$ cat src/rtl/spine_pkg.sv
// Shared definitions for the spine crossbar router: header field layout,
// port classification and the group-to-port mapping.
package spine_pkg;

    typedef enum logic {
        PORT_LEAF  = 1'b0,
        PORT_GROUP = 1'b1
    } port_type_e;

    localparam int DEF_GRP_W  = 4;
    localparam int DEF_LEAF_W = 4;

    function automatic int grp_msb(input int dwidth);
        return dwidth - 1;
    endfunction

    function automatic int leaf_msb(input int dwidth, input int grp_w);
        return dwidth - 1 - grp_w;
    endfunction

    // Offset of the group link among the group ports; our own group has no link.
    function automatic int grp_to_port(input int dest_grp, input int group_id);
        return (dest_grp < group_id) ? dest_grp : dest_grp - 1;
    endfunction

endpackage

$ cat src/rtl/spine_xbar_router_fifo.sv
// Per-input synchronous FIFO with first-word-fall-through head output.
module sync_fifo #(
    parameter int DWIDTH     = 16,
    parameter int FIFO_DEPTH = 8
) (
    input  logic              clk,
    input  logic              reset,
    input  logic              push,
    input  logic              pop,
    input  logic [DWIDTH-1:0] wr_data,
    output logic              full,
    output logic              empty,
    output logic [DWIDTH-1:0] head
);

    localparam int AW = $clog2(FIFO_DEPTH);
    localparam logic [AW:0]   DEPTH_C = (AW+1)'(FIFO_DEPTH);
    localparam logic [AW:0]   CNT_ONE = (AW+1)'(1);
    localparam logic [AW-1:0] PTR_ONE = AW'(1);

    logic [DWIDTH-1:0] mem [FIFO_DEPTH];
    logic [AW-1:0]     wr_ptr;
    logic [AW-1:0]     rd_ptr;
    logic [AW:0]       count;
    logic              do_push;
    logic              do_pop;

    assign full    = (count == DEPTH_C);
    assign empty   = (count == '0);
    assign do_push = push & ~full;
    assign do_pop  = pop & ~empty;
    assign head    = mem[rd_ptr];

    always_ff @(posedge clk) begin
        if (do_push) begin
            mem[wr_ptr] <= wr_data;
        end
    end

    always_ff @(posedge clk) begin
        if (reset) begin
            wr_ptr <= '0;
            rd_ptr <= '0;
            count  <= '0;
        end else begin
            if (do_push) begin
                wr_ptr <= wr_ptr + PTR_ONE;
            end
            if (do_pop) begin
                rd_ptr <= rd_ptr + PTR_ONE;
            end
            case ({do_push, do_pop})
                2'b10:   count <= count + CNT_ONE;
                2'b01:   count <= count - CNT_ONE;
                default: count <= count;
            endcase
        end
    end

endmodule

$ cat src/rtl/spine_xbar_router.sv
// Spine crossbar router: per-input FIFOs, header routing, per-output
// round-robin arbitration into registered outputs, unroutable-flit dropping.
module spine_xbar_router
    import spine_pkg::*;
#(
    parameter int GROUP_ID   = 2,
    parameter int NUM_LEAF   = 4,
    parameter int NUM_GROUP  = 7,
    parameter int DWIDTH     = 16,
    parameter int FIFO_DEPTH = 8,
    parameter int GRP_W      = DEF_GRP_W,
    parameter int LEAF_W     = DEF_LEAF_W
) (
    input  logic                                       clk,
    input  logic                                       reset,
    input  logic [(NUM_LEAF+NUM_GROUP)*DWIDTH-1:0]     in_data,
    input  logic [NUM_LEAF+NUM_GROUP-1:0]              in_valid,
    output logic [NUM_LEAF+NUM_GROUP-1:0]              in_ready,
    output logic [(NUM_LEAF+NUM_GROUP)*DWIDTH-1:0]     out_data,
    output logic [NUM_LEAF+NUM_GROUP-1:0]              out_valid,
    input  logic [NUM_LEAF+NUM_GROUP-1:0]              out_ready,
    output logic [15:0]                                drop_count
);

    localparam int NP    = NUM_LEAF + NUM_GROUP;
    localparam int PW    = (NP > 1) ? $clog2(NP) : 1;
    localparam int G_MSB = grp_msb(DWIDTH);
    localparam int L_MSB = leaf_msb(DWIDTH, GRP_W);

    logic [DWIDTH-1:0] head [NP];
    logic [PW-1:0]     target [NP];
    logic [PW-1:0]     gnt_idx [NP];
    logic [NP-1:0]     req [NP];
    logic [NP-1:0]     fifo_full;
    logic [NP-1:0]     fifo_empty;
    logic [NP-1:0]     push;
    logic [NP-1:0]     pop;
    logic [NP-1:0]     routable;
    logic [NP-1:0]     drop;
    logic [NP-1:0]     grant;
    logic [15:0]       drop_next;
    int                drop_sum;

    assign in_ready = ~fifo_full & {NP{~reset}};
    assign push     = in_valid & in_ready;
    assign drop     = ~fifo_empty & ~routable;

    for (genvar p = 0; p < NP; p++) begin : g_in
        logic [GRP_W-1:0]  dgrp;
        logic [LEAF_W-1:0] dleaf;
        port_type_e        rtype;
        logic              route_ok;
        logic [PW-1:0]     route_port;

        sync_fifo #(
            .DWIDTH    (DWIDTH),
            .FIFO_DEPTH(FIFO_DEPTH)
        ) u_fifo (
            .clk    (clk),
            .reset  (reset),
            .push   (push[p]),
            .pop    (pop[p]),
            .wr_data(in_data[p*DWIDTH +: DWIDTH]),
            .full   (fifo_full[p]),
            .empty  (fifo_empty[p]),
            .head   (head[p])
        );

        always_comb begin
            dgrp       = head[p][G_MSB -: GRP_W];
            dleaf      = head[p][L_MSB -: LEAF_W];
            rtype      = (int'(dgrp) == GROUP_ID) ? PORT_LEAF : PORT_GROUP;
            route_ok   = 1'b0;
            route_port = '0;
            if (rtype == PORT_LEAF) begin
                route_ok   = (int'(dleaf) < NUM_LEAF);
                route_port = PW'(dleaf);
            end else begin
                route_ok   = (int'(dgrp) <= NUM_GROUP);
                route_port = PW'(NUM_LEAF + grp_to_port(int'(dgrp), GROUP_ID));
            end
        end

        assign routable[p] = route_ok;
        assign target[p]   = route_port;
    end

    for (genvar o = 0; o < NP; o++) begin : g_out
        logic              arb_found;
        logic [PW-1:0]     arb_pick;
        logic [PW-1:0]     last_grant;
        logic              vld_q;
        logic [DWIDTH-1:0] data_q;
        int                idx;

        for (genvar p = 0; p < NP; p++) begin : g_req
            assign req[o][p] = ~fifo_empty[p] & routable[p] & (target[p] == PW'(o));
        end

        // Scan from the input after the last winner so every requester is reached within NP grants.
        always_comb begin
            arb_found = 1'b0;
            arb_pick  = last_grant;
            idx       = 0;
            for (int k = 1; k <= NP; k++) begin
                idx = int'(last_grant) + k;
                if (idx >= NP) begin
                    idx = idx - NP;
                end
                if (!arb_found && req[o][idx]) begin
                    arb_found = 1'b1;
                    arb_pick  = PW'(idx);
                end
            end
        end

        assign grant[o]   = arb_found & (~vld_q | out_ready[o]);
        assign gnt_idx[o] = arb_pick;

        always_ff @(posedge clk) begin
            if (reset) begin
                vld_q      <= 1'b0;
                data_q     <= '0;
                last_grant <= PW'(NP - 1);
            end else if (grant[o]) begin
                vld_q      <= 1'b1;
                data_q     <= head[arb_pick];
                last_grant <= arb_pick;
            end else if (out_ready[o]) begin
                vld_q      <= 1'b0;
            end
        end

        assign out_valid[o]                  = vld_q;
        assign out_data[o*DWIDTH +: DWIDTH]  = data_q;
    end

    always_comb begin
        pop = drop;
        for (int o = 0; o < NP; o++) begin
            for (int p = 0; p < NP; p++) begin
                if (grant[o] && (int'(gnt_idx[o]) == p)) begin
                    pop[p] = 1'b1;
                end
            end
        end
    end

    // Several inputs may drop in one cycle; each dropped flit counts once.
    always_comb begin
        drop_sum = int'(drop_count);
        for (int p = 0; p < NP; p++) begin
            if (drop[p]) begin
                drop_sum = drop_sum + 1;
            end
        end
        drop_next = (drop_sum > 65535) ? 16'hFFFF : drop_sum[15:0];
    end

    always_ff @(posedge clk) begin
        if (reset) begin
            drop_count <= '0;
        end else begin
            drop_count <= drop_next;
        end
    end

endmodule

$ cat config.mk
export PLATFORM = asap7
export DESIGN_NAME = spine_xbar_router
export DESIGN_NICKNAME = d
export VERILOG_FILES = /design/src/rtl/spine_pkg.sv /design/src/rtl/spine_xbar_router_fifo.sv /design/src/rtl/spine_xbar_router.sv
export SDC_FILE = /design/constraint.sdc
export NUM_CORES = 2
export LEC_CHECK = 0
export BUFFER_PORTS_ARGS = -buffer_cell BUFx2_ASAP7_75t_R
export CORE_ASPECT_RATIO = 1.25
export CORE_MARGIN = 1
export CORE_UTILIZATION = 64
export CORNER = TC
export DETAILED_ROUTE_END_ITERATION = 6
export PLACE_DENSITY = 0.84
export SETUP_SLACK_MARGIN = 5.0
export SLEW_MARGIN = 20
export SYNTH_ARGS = -nofsm -noshare
export SYNTH_HDL_FRONTEND = slang
export SYNTH_SLANG_ARGS = --single-unit
$ cat constraint.sdc
# times in ps, capacitances in fF
create_clock -name clk -period 1150 [get_ports clk]
set_clock_uncertainty 20 [all_clocks]
set_input_delay 57.5 -clock clk [delete_from_list [all_inputs] [get_ports clk]]
set_output_delay 57.5 -clock clk [all_outputs]
set_load 5 [all_outputs]
# Word level (Yosys, flattened, before mapping)
# Memory sizes are Yosys's and may differ from the RTL's. A register that Yosys moved wholly into a read port is not among the register bits.
# Index checks and enable logic that the tools add are counted.
# Widths: inputs -> output; s select.
# word_totals
ff_bits	357
ram_bits	1408
output_inout_bits	214
wordCells	2573
mem_count	11
# memory_table
memory	words	width	read_ports	rd_clocked_by_memory_dff	write_ports	line_no	source
g_in[0].u_fifo.mem	8	16	1	1	1	spine_xbar_router_fifo.sv:21	logic [DWIDTH-1:0] mem [FIFO_DEPTH];
g_in[10].u_fifo.mem	8	16	1	1	1	spine_xbar_router_fifo.sv:21	
g_in[1].u_fifo.mem	8	16	1	1	1	spine_xbar_router_fifo.sv:21	
g_in[2].u_fifo.mem	8	16	1	1	1	spine_xbar_router_fifo.sv:21	
g_in[3].u_fifo.mem	8	16	1	1	1	spine_xbar_router_fifo.sv:21	
g_in[4].u_fifo.mem	8	16	1	1	1	spine_xbar_router_fifo.sv:21	
+5 memories	-	-	-	-	-	-	
# op_classes
n_addsub	319
magnitude_cmp	287
eq_ne	264
n_mux	1002
bitwise_logic	227
n_reduce_logical	396
# op_table
operator	count
$mux 32	131
$lt 32x6->1 const B	121
$sub 5x4->6 const B	121
$bmux 16 s4	11
$ge 5x4->1 const B	121
$mux 4	143
$mux 1	539
$bmux 1 s4	121
$eq 4x4->1 const B	121
$mux 16	23
$add 32x2->32 const B	10
$eq 4x3->1 const B	77
$logic_and 1x1->1	231
$add 4x3->5 const B	44
$add 4x4->5 const B	44
$and 1x1->1	165
$eq 4x2->1 const B	33
$logic_not 4->1	33
$add 4x2->5 const B	22
$logic_not 1->1	110
$pmux 4 s2	11
$sub 4x1->4 const B	22
$add 3x1->3 const B	22
$mux 3	22
other kinds (19)	197

# Logic depth before layout (Yosys ltp)
# logic_depth
word_depth	56
depth_mapped	37
ltp_nobuf	29

# Hierarchy
# Synthesis repeated with hierarchy kept, for this count alone.
# hier_totals
cells_unflattened	17873
hier_area_um2	2081.368
# modules_own_cells
mod	instances	cells_per_inst	area_each_um2	seq_area_each_um2
spine_xbar_router	1	9314	961.434	72.025
sync_fifo (g_in[3].u_fifo ...)	5	805	101.550	41.116
sync_fifo (g_in[0].u_fifo ...)	4	756	101.973	41.116
sync_fifo (g_in[6].u_fifo ...)	2	755	102.147	41.116

# Worst setup path before layout
# No wires, ideal clock.
# synth_path
path_kind	register to register
from	register with a tool-made name
to	register g_in[2].u_fifo.count[3]
setup_time_ps	17.2
arrival_time_ps	1058.9
required_time_ps	1112.8
slack_ps	54.0
stages_incl_launch_ff	35
path_buffers	6
cell_sequence	DFFHQNx1 > BUFx4f > BUFx2 > INVx1 > OA211x2 > AO21x1 > OA21x2 > BUFx2 > AO32x1 > AO32x1 > BUFx2 > OR3x1 > OA211x2 > OR3x1 > AO221x1 > BUFx2 > AND3x1 > BUFx2 > AO33x2 > AO221x1 > AO221x1 > AO22x1 > AND2x2 > AO32x1 > AOI211x1 > AO21x1 > OR2x2 > INVx1 > FAx1 > FAx1 > AO21x1 > AOI211x1 > AO21x1 > XNOR2x2 > AND2x2
# synth_rtl
element	line_no	source
end signal: assignment	spine_xbar_router_fifo.sv:53	2'b10: count <= count + CNT_ONE;
end signal: assignment	spine_xbar_router_fifo.sv:54	2'b01: count <= count - CNT_ONE;
end signal: assignment	spine_xbar_router_fifo.sv:55	default: count <= count;
end: declaration	spine_xbar_router_fifo.sv:24	logic [AW:0] count;

==> reports/results.ini <==
[run_status]
status=complete, but fails checks
violations=negative setup slack

[worst_setup_path]
endpoint_kind=flop
cpMostUsedCell=AND2x2
cp_slowest_cell=DFFHQNx3
start_kind=flop
worstPathRequired_ps=1234
max_stage_delay_ps=73
worstSetupPathType=reg -> reg
critical_path_arrival_ps=1273
worstPathMaxFanout=73

[floorplanning]
top_level_ports=414
num_rows=231
die_w_um=52.1
dieArea_mm2=0.00336
initial_core_util_pct=64.3
die_y_um=64.6
core_mm2=0.00312

[clock_tree]
clock_latency_ps=123
cts_buffer_depth=3
cts_buffers=91
cts.sinks=1798
cts_tree=done
ctsRootBufferMaster=BUFx16f
cts.clk_slew.worst_paths_ps=25
h-tree-depth=3

[routing]
wl_mm=69.0
viasPerCell=9.69
drtAntennaViolNets=0
route.vias.total=184000
wl_per_cell_um=3.64
drt_iter0_markers=6369
firstDrtPassIters=7
drc=0

[logic_synthesis]
synth_top_cells_by_area=DFFHQNx1, AO21x1, NAND2x1
syn_area_per_cell_um2=0.116
synth_cells=17300
synth.top_cell.area_share_pct=26.1
synth-seq-cells=1798
ys_warn_count=1
yosysTopAreaCell=DFFHQNx1
syn_area_mm2=0.00201
syn_nets=17500
synth-seq-area-share_pct=26.1
ys_types=54

[final_layout]
diodes=0
finalCoreUtilization_pct=69.5
drive_above_1_share_pct=36.3
area_delta_synth_final_pct=8.03
layout.nets=18500

[hold_path]
min_path_type=in -> reg
hp-start=in_valid[0]

[placed_design]
gp_congestion=0.763
dp_hpwl_mm=49.3
portBuffers=413

[timing]
slew_violations=0
worst_pin_slew_ps=255
report.final.setup_viol=24
final_hold_viol_count=0
min_period_over_period_pct=103
rsz0062_at_grt=yes
period_minus_slack_ps=1188
setup_slack_ps=-38.4
maxSlewHeadroom_pct=20.3
fmax_ghz=0.841
fin_hold_ws_ps=17.2

[global_route]
grt_use_total_pct=23.0
grt_pass1_vias=155000
grt_max_degree=79
grt_pass1_wl_mm=95.6
global_route.overflow_total=0

[flow_run]
drv_cap=0

==> worst paths after layout <==
check	end	slack (ps)	cells after the start
max reg2reg	g_in[2].u_fifo.count[3]$_SDFFE_PP0P_	-38	31
max	g_in[2].u_fifo.count[3]$_SDFFE_PP0P_	-38	31
min reg2reg	g_out[0].data_q[10]$_SDFFE_PP0P_	35	1
min	g_in[0].u_fifo.wr_ptr[0]$_SDFFE_PP0P_	17	6
==> cell usage in the layout, fill, tap and decap left out, types with 97 or more instances in the layout <==
cell type  synthesis  final
NAND2x1         1825   1818
INVx1           1325   1314
OA21x2          1117   1117
AND2x2           912    909
AOI21x1          225    225
OR4x1            375    370
OR2x2            267    266
BUFx3             17    630
XNOR2x2          258    258
BUFx24             0     97
AND3x1           603    583
AO21x1          1949   1939
DFFHQNx1        1798   1785
OA211x2         1167   1167
BUFx2           1275   1491
NOR2x1          1227   1226
AND4x1           284    281
AO221x1          253    249
AO32x1           223    217
AO22x1           188    180
OAI21x1          274    274
AOI211x1         100    100
OR3x1            763    724
==> cells in the mapped netlist, drive strengths merged <==
cell type / number
XOR2: 42
MAJ: 5
OR2: 267
NOR3: 88
OA33: 18
AOI21: 225
XNOR2: 263
DFFHQN: 1798
OR4: 375
NOR2: 1227
AOI221: 71
OA222: 24
OAI21: 274
AOI22: 91
BUF: 1304
NAND3: 45
OA221: 8
AO32: 223
AO211: 46
OR5: 34
AND4: 285
NAND2: 1825
OAI22: 35
AO21: 1952
AND3: 608
AO31: 52
OA31: 61
FA: 4
OR3: 764
AO33: 9
OA21: 1117
AO221: 253
AND5: 50
INV: 1326
AOI211: 100
AND2: 913
AO222: 90
AO22: 188
OA22: 54
OA211: 1167
==> cell families (layout without fill, tap and decap cells) <==
kind of cell             count (synthesis)  count (layout)  synth area share [%]
flip-flops                            1798            1798                  26.1
AND/OR/NAND/NOR                       6481            6481                  29.4
buffers and inverters                 2630            3714                  7.69
adder cells (fa/ha/maj)                  9               9                0.0734
XOR/XNOR                               305             305                  2.44
AO/OA/AOI/OAI                         6058            6058                  34.3
==> worst max-delay path: cells and delay by family, from the launching register on <==
family                   cells  cell delay [ps]
AND/OR/NAND/NOR             14              489
adder cells (fa/ha/maj)      2               65
XOR/XNOR                     1               35
AO/OA/AOI/OAI                8              272
buffers and inverters        6              151
flip-flops                   1               73
==> state kept, by name (all words and copies together) (netlist names), named ones only <==
register and cells:
g_in.u_fifo.mem 1408, drop_count 16, g_in.u_fifo.rd_ptr 33, g_out.last_grant 44, g_in.u_fifo.count 44, g_out.data_q 176, g_out.vld_q 11, g_in.u_fifo.wr_ptr 33
==> layout make-up <==
class | count | area (um^2)
clock buffer | 142 | 47.5
tap | 578 | 16.9
inverter | 1326 | 58.2
timing repair buffer | 2220 | 182
fill | 14700 | 952
sequential | 1798 | 525
multi-input combinational | 12900 | 1330
clock inverter | 26 | 6.82
==> what timing repair did <==
action,4_1_cts,5_1_grt
hold endpoints to repair,1496,0
pin swaps,3,59
cloned,0,13
setup buffers,6,73
setup endpoints to repair,8,81
resized for setup,28,144
hold buffers,1063,0
==> per-stage QoR <==
step / std cells / setup WS (ps) / area (um^2) / TNS, ps
floorplan: 17300 / 54.0 / 2010 / 0
global placement: 17600 / -9.18 / 2020 / -9.18
detailed placement: 17600 / -14.4 / 2020 / -14.4
CTS: 18900 / 6.86 / 2150 / 0
global route: 18900 / -15.1 / 2170 / -15.1
finish: 18900 / -38.4 / 2170 / -249
==> per-layer routing <==
| metal | vias up | share of wire, % | track usage (%) | wire length, um |
|---|---|---|---|---|
| M6 | 37 | 0.75 | 0.195 | 514 |
| M1 | 63800 | - | - | - |
| M5 | 525 | 11 | 14.0 | 7270 |
| M7 | - | 0.048 | 0.0325 | 33 |
| M2 | 93600 | 24 | 42.7 | 16800 |
| M4 | 4675 | 20 | 12.9 | 13700 |
| M3 | 21000 | 45 | 44.3 | 30700 |
Power is left out: the tool's default activity adds up to more than one toggle a clock period on the data nets, which glitch-free logic cannot reach.
